===== config.mk =====
export PLATFORM = asap7
export DESIGN_NAME = l1a_evt_queue
export DESIGN_NICKNAME = d
export VERILOG_FILES = /design/src/rtl/l1a_evt_queue.sv
export SDC_FILE = /design/constraint.sdc
export NUM_CORES = 1
export LEC_CHECK = 0
export BUFFER_PORTS_ARGS = -buffer_cell BUFx3_ASAP7_75t_R
export CORE_MARGIN = 1
export CORE_UTILIZATION = 55
export CORNER = BC
export DETAILED_ROUTE_END_ITERATION = 8
export HOLD_SLACK_MARGIN = 10.0
export PLACE_DENSITY = 0.77
export REMOVE_ABC_BUFFERS = 1
export SKIP_LAST_GASP = 1
export SLEW_MARGIN = 10
export SYNTH_ARGS = -nofsm -noshare
export SYNTH_HDL_FRONTEND = slang
export SYNTH_SLANG_ARGS = --single-unit
export TNS_END_PERCENT = 10

===== constraint.sdc =====
# times in ps, capacitances in fF
create_clock -name CLK -period 470 [get_ports CLK]
set_input_delay 94 -clock CLK [delete_from_list [all_inputs] [get_ports CLK]]
set_output_delay 94 -clock CLK [all_outputs]
set_load 1 [all_outputs]

===== src/rtl/l1a_evt_queue.sv =====
// ---------------------------------------------------------------------------
// l1a_evt_queue
//   Event-tag queue behind the L1A/LCT match stage. Each L1A is tagged with
//   {L1A number, BX number} and held in a tag queue until the match stage
//   resolves it. The resolved tag and its match flag then move to an event
//   queue, which readout drains through a first-word-fall-through handshake.
//
// Parameters
//   DEPTH  entries in each of the tag queue and the event queue
//          (power of 2, 4..64)
//   TMR    selects triplicated counter primitives; no functional effect
//
// Ports
//   CLK          in   system clock (40 MHz LHC clock)
//   RST_N        in   asynchronous active-low reset
//   L1A          in   one-cycle L1A strobe
//   BC0          in   bunch-crossing-zero strobe
//   MATCHR       in   resolution: L1A matched an LCT
//   NO_MATCH     in   resolution: L1A had no LCT
//   EVT_RD       in   readout pop request
//   EVT_VALID    out  event queue non-empty, head data valid
//   EVT_L1A_NUM  out  head L1A number
//   EVT_BX       out  head BX number
//   EVT_MATCH    out  head resolution (1 = matched)
//   EVT_CNT      out  event queue occupancy (0..DEPTH)
//   OVFL         out  sticky: a tag or an event was dropped
//   TAG_ERR      out  sticky: resolution protocol error
// ---------------------------------------------------------------------------
module l1a_evt_queue #(
  parameter int DEPTH = 8,
  parameter int TMR   = 0
) (
  input  logic                     CLK,
  input  logic                     RST_N,
  input  logic                     L1A,
  input  logic                     BC0,
  input  logic                     MATCHR,
  input  logic                     NO_MATCH,
  input  logic                     EVT_RD,
  output logic                     EVT_VALID,
  output logic [11:0]              EVT_L1A_NUM,
  output logic [11:0]              EVT_BX,
  output logic                     EVT_MATCH,
  output logic [$clog2(DEPTH):0]   EVT_CNT,
  output logic                     OVFL,
  output logic                     TAG_ERR
);

  localparam int            AW     = $clog2(DEPTH);
  localparam logic [AW:0]   L_FULL = (AW + 1)'(DEPTH);
  localparam logic [11:0]   BX_MAX = 12'd3563;

  typedef struct packed {
    logic [11:0] l1a;
    logic [11:0] bx;
  } tag_t;

  typedef struct packed {
    tag_t tag;
    logic match;
  } evt_t;

  // Counters are plain registers here; triplicated builds swap in the voted
  // counter primitive, so the parameter only selects implementation.
  if (TMR != 0) begin : g_tmr_passthru
  end

  // -------------------------------------------------------------------------
  // State
  // -------------------------------------------------------------------------
  logic [11:0] r_bx;
  logic [11:0] r_l1a_cnt;

  tag_t        r_tag_mem [DEPTH];
  logic [AW-1:0] r_tag_wp, r_tag_rp;
  logic [AW:0]   r_tag_cnt;

  evt_t        r_evt_mem [DEPTH];
  logic [AW-1:0] r_evt_wp, r_evt_rp;
  logic [AW:0]   r_evt_cnt;

  logic        r_ovfl;
  logic        r_tag_err;

  // -------------------------------------------------------------------------
  // Queue control
  // -------------------------------------------------------------------------
  logic        w_resolve;
  logic        w_tag_empty, w_tag_full, w_tag_push, w_tag_pop, w_tag_drop;
  logic        w_evt_empty, w_evt_full, w_evt_push, w_evt_pop, w_evt_drop;
  logic        w_proto_err;
  logic [11:0] w_l1a_next;
  tag_t        w_new_tag;
  evt_t        w_new_evt;
  evt_t        w_head;

  assign w_resolve   = MATCHR | NO_MATCH;
  assign w_l1a_next  = r_l1a_cnt + 12'd1;

  assign w_tag_empty = (r_tag_cnt == '0);
  assign w_tag_full  = (r_tag_cnt == L_FULL);
  // No bypass: an L1A in the same cycle never satisfies a resolve on an
  // empty tag queue, but a resolve does free a slot for a same-cycle L1A.
  assign w_tag_pop   = w_resolve & ~w_tag_empty;
  assign w_tag_push  = L1A & (~w_tag_full | w_tag_pop);
  assign w_tag_drop  = L1A & ~w_tag_push;

  assign w_evt_empty = (r_evt_cnt == '0);
  assign w_evt_full  = (r_evt_cnt == L_FULL);
  assign w_evt_pop   = EVT_RD & ~w_evt_empty;
  assign w_evt_push  = w_resolve & (~w_evt_full | w_evt_pop);
  assign w_evt_drop  = w_resolve & ~w_evt_push;

  assign w_proto_err = w_resolve & (w_tag_empty | (MATCHR & NO_MATCH));

  assign w_new_tag   = '{l1a: w_l1a_next, bx: r_bx};
  // A resolve with nothing queued still produces an event, with zero tag.
  assign w_new_evt   = '{tag: (w_tag_empty ? '0 : r_tag_mem[r_tag_rp]),
                         match: MATCHR};

  // -------------------------------------------------------------------------
  // Counters, pointers, flags
  // -------------------------------------------------------------------------
  // NOTE: sequential state uses non-blocking assignments so every register
  // samples the pre-edge values of the others, independent of block order.
  always_ff @(posedge CLK or negedge RST_N) begin
    if (!RST_N) begin
      r_bx      <= '0;
      r_l1a_cnt <= '0;
      r_tag_wp  <= '0;
      r_tag_rp  <= '0;
      r_tag_cnt <= '0;
      r_evt_wp  <= '0;
      r_evt_rp  <= '0;
      r_evt_cnt <= '0;
      r_ovfl    <= 1'b0;
      r_tag_err <= 1'b0;
    end else begin
      if (BC0 || r_bx == BX_MAX) r_bx <= '0;
      else                       r_bx <= r_bx + 12'd1;

      // L1A number advances even when the tag is dropped.
      if (L1A) r_l1a_cnt <= w_l1a_next;

      if (w_tag_push) r_tag_wp <= r_tag_wp + 1'b1;
      if (w_tag_pop)  r_tag_rp <= r_tag_rp + 1'b1;
      case ({w_tag_push, w_tag_pop})
        2'b10:   r_tag_cnt <= r_tag_cnt + 1'b1;
        2'b01:   r_tag_cnt <= r_tag_cnt - 1'b1;
        default: r_tag_cnt <= r_tag_cnt;
      endcase

      if (w_evt_push) r_evt_wp <= r_evt_wp + 1'b1;
      if (w_evt_pop)  r_evt_rp <= r_evt_rp + 1'b1;
      case ({w_evt_push, w_evt_pop})
        2'b10:   r_evt_cnt <= r_evt_cnt + 1'b1;
        2'b01:   r_evt_cnt <= r_evt_cnt - 1'b1;
        default: r_evt_cnt <= r_evt_cnt;
      endcase

      if (w_tag_drop || w_evt_drop) r_ovfl    <= 1'b1;
      if (w_proto_err)              r_tag_err <= 1'b1;
    end
  end

  // -------------------------------------------------------------------------
  // Storage
  // -------------------------------------------------------------------------
  // NOTE: the queue storage has no reset; occupancy counters define which
  // entries are meaningful and the head outputs are gated by EVT_VALID.
  always_ff @(posedge CLK) begin
    if (w_tag_push) r_tag_mem[r_tag_wp] <= w_new_tag;
    if (w_evt_push) r_evt_mem[r_evt_wp] <= w_new_evt;
  end

  // -------------------------------------------------------------------------
  // Outputs: all derived from registers only
  // -------------------------------------------------------------------------
  assign w_head      = w_evt_empty ? '0 : r_evt_mem[r_evt_rp];

  assign EVT_VALID   = ~w_evt_empty;
  assign EVT_L1A_NUM = w_head.tag.l1a;
  assign EVT_BX      = w_head.tag.bx;
  assign EVT_MATCH   = w_head.match;
  assign EVT_CNT     = r_evt_cnt;
  assign OVFL        = r_ovfl;
  assign TAG_ERR     = r_tag_err;

endmodule


==> results.cfg, run 1 <==
[setup_path]
worstPathRequired_ps = 376
rr_endpoint = EVT_CNT[2]
critPathBufInv = 2
crit_fanout = 27
crit_chain = AND4x1 -> INVx1 -> AND3x1 -> BUFx3
slowest_stage = DFFASRHQNx1
startpoint = EVT_CNT[0]
critPathTopFamily = buffers and inverters
cp-end-kind = output port
arrival_ps = 310
cp-start-kind = flop
critical_path_class = reg2out
rr_startpoint = EVT_CNT[0]
cpPeakStageDelay_ps = 66
rrSetupSlack_ps = 147
r2r_cells = 8

[routing]
first_iter_violations = 454
num_vias = 18990
drcViolationCount = 0
wl_m3_mm = 2.733
first_pass_iters = 4
routed-wl-m4_um = 432
vias_per_cell = 7.994
drtAntennaViolNets = 0
wirelength_mm = 5.396
m2_length_mm = 2.157
wl_per_cell_um = 2.271

[logic_synthesis]
synth-main-ff-cell = DFFHQNx1
synth_area_per_cell_um2 = 0.1343
ys_ff_latch = 438
async_flop_share = 0.1050
synth_warnings = 1
ys_types = 38
yosysSeqAreaShare = 0.4382
synthesis.area_um2 = 300.6
synth_cells = 2239

[placed_design]
hpwl_mm = 3.349
routabilityCongestion = 0.5623
placed_cells_incl_taps = 2335
portBuffers = 38

[clock_tree]
post_cts.repair.setup_buffers = 0
clockBufferDepth = 3
cts-resized-gates = 0
ctsHoldBuffers = 0
clk_pin_slew_worst_paths_ps = 15
cts_max_level = 1
cts-buffers-inserted = 23
cts_tree = done
cts-root-buf = BUFx8
worstSkewPairLatency_ps = 72
clock-sinks = 438

[timing]
final_hold_viol_count = 0
worstMarginPinSlew_ps = 217.4
period_share = 0.8590
hold_ws_ps = 30.11
setup_viol = 0
period_needed_ps = 403.8
rsz0062_at_grt = false
slew_headroom = 0.3205
max_freq_ghz = 2.477
finClkSkew_ps = 9.110
maxSlewViolCount = 0

[cells_and_area]
layout_common_cells = 392 x DFFHQNx1, 267 x NOR2x1, 266 x AO21x1
area_growth_pct = 2.207
layout-drive-gt1-share = 0.2423
diodes = 0
fin_cells = 2376
final_nets = 2197
mostFrequentLayoutCell = DFFHQNx1

[grt]
grt_pass1_vias = 17110
grt_pass1_wl_mm = 8.527
grt_overflow = 0
grt_max_degree = 99
grt_util_all_layers = 0.09838

[power_and_ir_drop]
p_per_area_mw_per_mm2 = 26810
switching_share = 0.3595
p_leak_nw = 181.0
power_switching_mw = 2.962
combPwrFrac = 0.478
intPower_mw = 5.277
pwr-share-seq = 0.396
irDropWorstVdd_uv = 8252
finalPower_mw = 8.239
pwr-share-clk = 0.126

[die]
rows = 86
io_pins = 39
core-area_um2 = 541.7
dieArea_um2 = 644.1
die_height_um = 25.38
die_w_um = 25.38
start_util = 0.5550

[worst_hold_path]
min_path_type = in2async

[flow_run]
max_cap_violations = 0

[outcome]
status = finished clean
-- cell type report --
class	instances	area [um2]
repair buffers	62	5.774
fillers	2624	234.4
tie cells	46	2.012
clock buffers	32	8.733
clock inverters	9	1.021
multi-input cells	1490	147.4
flip-flops and latches	438	131.7
inverters	127	5.570
well taps	172	5.016
-- metal layers --
| layer | track usage | part of all wire |
|---|---|---|
| M7 | 0 | 0 |
| M6 | 0 | 0 |
| M5 | 0.01220 | 0.013 |
| M4 | 0.01266 | 0.080 |
| M3 | 0.2114 | 0.51 |
| M2 | 0.2390 | 0.40 |
-- synth_stat cells (46+ instances only) --
| master | n | area share |
|---|---|---|
| OA211x2 | 101 | 0.039 |
| DFFHQNx1 | 392 | 0.38 |
| NAND2x1 | 172 | 0.050 |
| NOR2x1 | 267 | 0.078 |
| AO21x1 | 266 | 0.077 |
| AND2x2 | 118 | 0.034 |
| OR3x1 | 62 | 0.018 |
| AO21x2 | 95 | 0.032 |
| DFFASRHQNx1 | 46 | 0.058 |
| AND3x1 | 125 | 0.036 |
| OA21x2 | 65 | 0.022 |
| BUFx2 | 125 | 0.030 |
| AOI21x1 | 86 | 0.033 |
| INVx1 | 126 | 0.018 |
-- cell families (layout without fill, tap and decap cells) --
| family | Yosys count | count (layout) | share of synthesized area |
|---|---|---|---|
| simple gates | 785 | 785 | 0.2362 |
| compound gates | 675 | 675 | 0.2378 |
| flops | 438 | 438 | 0.4382 |
| buf+inv | 310 | 230 | 0.07134 |
| xor+xnor | 28 | 28 | 0.01494 |
| fa+ha+maj | 2 | 2 | 0.001358 |
| other cells | 1 | 46 | 0.0001455 |
-- power groups by stage --
stage,combinational [mW],sequential [mW],clock [mW]
2_1_floorplan,3.34,3.39,0
3_3_place_gp,3.87,3.30,0
3_5_place_dp,3.91,3.31,0
4_1_cts,3.93,3.26,1.04
5_1_grt,4.11,3.30,1.08
6_report,3.94,3.26,1.04
-- flip-flops by register name (all words and copies together), names as in the netlist, 4 cells and up --
signal / cells
EVT_CNT: 4
r_bx: 12
r_evt_mem: 200
r_l1a_cnt: 12
r_tag_cnt: 4
r_tag_mem: 192
-- stage by stage --
step	instance area, um2	setup WS [ps]	util	setup TNS, ps
after global placement	297.5	142.9	0.5493	0
after global routing	307.3	58.52	0.5673	0
after CTS	307.3	69.12	0.5673	0
after detailed placement	297.5	140.3	0.5493	0
after floorplan	286.7	-212.8	-	-7631
final	307.3	66.25	0.5673	0
-- worst max path at each step --
| stage | end | slack (ps) | depth (start not counted) |
|---|---|---|---|
| 2_1_floorplan | EVT_BX[0] | -213 | 3 |
| 3_3_place_gp | r_tag_mem[7][23] | 143 | 6 |
| 3_5_place_dp | EVT_CNT[2] | 140 | 8 |
| 4_1_cts | EVT_BX[3] | 69 | 4 |
| 5_1_grt | EVT_BX[3] | 59 | 4 |
| 6_report | EVT_BX[0] | 66 | 4 |
(Power assumes the default switching activity.)
==> inputs of run 2 (changes only) <==
CTS_BUF_LIST = BUFx8_ASAP7_75t_R   (was not set)
PLACE_DENSITY = 0.74   (was 0.77)
==> run 2 against run 1 <==
Compared with the run above:
- combinational power is essentially flat
- clock skew shrank 4.2 ps
- count of clock-buffer cells in the layout grew 35
- critical endpoint is now EVT_BX[10]
- largest power group unchanged
- cell count grew 2.1%
- largest cell class unchanged
==> results.cfg, run 2 (same netlist as run 1, synthesis figures left out) <==
[clock_tree]
post_cts.repair.setup_buffers = 0
clockBufferDepth = 3
clock-sinks = 438
cts-resized-gates = 0
ctsHoldBuffers = 0
cts_max_level = 2
clk_pin_slew_worst_paths_ps = 13
cts-buffers-inserted = 50
worstSkewPairLatency_ps = 68
cts_tree = done
cts-root-buf = BUFx8

[timing]
max_freq_ghz = 2.338
period_needed_ps = 427.7
finClkSkew_ps = 4.900
maxSlewViolCount = 0
period_share = 0.9100
setup_viol = 0
rsz0062_at_grt = false
final_hold_viol_count = 0
worstMarginPinSlew_ps = 207.0
slew_headroom = 0.3532

[setup_path]
arrival_ps = 334
crit_chain = BUFx24 -> BUFx16f -> NAND2x1 -> OA211x2 -> OR3x1 -> AND3x1 -> BUFx3
rr_endpoint = EVT_CNT[2]
cp-end-kind = output port
r2r_cells = 8
slowest_stage = DFFASRHQNx1
cp-start-kind = flop
rr_startpoint = EVT_CNT[0]
rrSetupSlack_ps = 142
crit_path_end = EVT_BX[10]
worstPathRequired_ps = 376
startpoint = r_evt_rp[0]
critical_path_class = reg2out
cpPeakStageDelay_ps = 53
crit_fanout = 102

[die]
rows = 86
io_pins = 39
start_util = 0.5550
die_w_um = 25.38
die_height_um = 25.38
core-area_um2 = 541.7
dieArea_um2 = 644.1

[placed_design]
place_area_um2 = 297.8
portBuffers = 38
routabilityCongestion = 0.5481
placed_cells_incl_taps = 2336
hpwl_mm = 3.291

[routing]
first_iter_violations = 380
drtAntennaViolNets = 0
wl_per_cell_um = 2.302
drcViolationCount = 0
wirelength_mm = 5.586
vias_per_cell = 7.924
num_vias = 19230
first_pass_iters = 3

[cells_and_area]
layout-drive-gt1-share = 0.2514
diodes = 0
fin_cells = 2427
top_register = r_evt_mem
area_growth_pct = 3.414
layout_common_cells = 392 x DFFHQNx1, 267 x NOR2x1, 266 x AO21x1
design_area_um2 = 310.9
largest_registers = r_evt_mem x200, r_tag_mem x192
final_nets = 2226
fin_util = 0.5740
largest_reg_flops = 200
mostFrequentLayoutCell = DFFHQNx1

[outcome]
status = finished clean

[grt]
grt_util_all_layers = 0.1026
grt_pass1_vias = 17120
grt_pass1_wl_mm = 8.709
grt_overflow = 0
grt_max_degree = 121

[power_and_ir_drop]
p_per_area_mw_per_mm2 = 26970
p_leak_nw = 183.2
irDropWorstVdd_uv = 9077

[flow_run]
max_cap_violations = 0

[worst_hold_path]
min_path_type = reg2reg
[run 2: changes by cell type in the layout (fill, tap and decap cells not counted), sizes merged]
| cell | delta |
|---|---|
| BUF | +37 |
| CKINVDC | -1 |
| INV | +15 |
[run 2: critical path: cells and delay by family, from the launching register on]
family                 cells  cell delay [ps]
AOI/OAI and AO/OA          1               24
DFF                        1               52
and+or+nand+nor            3               65
buffers and inverters      3               66
[run 2: how the worst min path moves through the flow]
stage	from	slack [ps]	end	depth (start not counted)
6_report	r_tag_mem[4][1]	35	r_tag_mem[4][1]	1
5_1_grt	r_tag_mem[0][10]	36	r_tag_mem[0][10]	1
4_1_cts	r_tag_mem[4][1]	35	r_tag_mem[4][1]	1
3_5_place_dp	r_tag_mem[4][9]	35	r_tag_mem[4][9]	1
3_3_place_gp	r_tag_mem[4][8]	35	r_tag_mem[4][8]	1
2_1_floorplan	r_tag_mem[0][10]	34	r_tag_mem[0][10]	1
[run 2: area by class of cell]
cell class                      instances  area [um2]
Timing Repair Buffer                   64       6.357
Sequential cell                       438       131.7
Fill cell                            2684       230.8
Tap cell                              172       5.016
Inverter                              127       5.570
Multi-Input combinational cell       1490       147.4
Clock inverter                         23       1.079
Clock buffer                           67       11.72
Tie cell                               46       2.012
[run 2: per-layer routing]
layer  vias up  part of all wire  global-route usage  routed length (um)
M1        7468                 -                   -                   -
M2       10690              0.40              0.2492                2262
M3         972              0.50              0.2145                2770
M4          99             0.082             0.01921                 460
M5           0             0.017             0.01451                  93
M6           0                 0                   0                   0
M7           -                 0                   0                   0
[run 2: where the power goes]
group | switching [mW] | internal [mW] | total, mW
sequential | 0.570 | 2.69 | 3.26
clock | 0.498 | 0.651 | 1.15
combinational | 1.90 | 2.07 | 3.97
[run 2: metrics by stage]
step | hold WS (ps) | setup slack, ps | power (mW) | TNS [ps]
after floorplan | 34.05 | -212.8 | 6.736 | -7631
after global placement | 34.82 | 143.3 | 7.192 | 0
after detailed placement | 35.11 | 140.2 | 7.240 | 0
after CTS | 35.44 | 72.87 | 8.367 | 0
after global routing | 35.82 | 48.97 | 8.652 | 0
final | 35.08 | 42.29 | 8.385 | 0
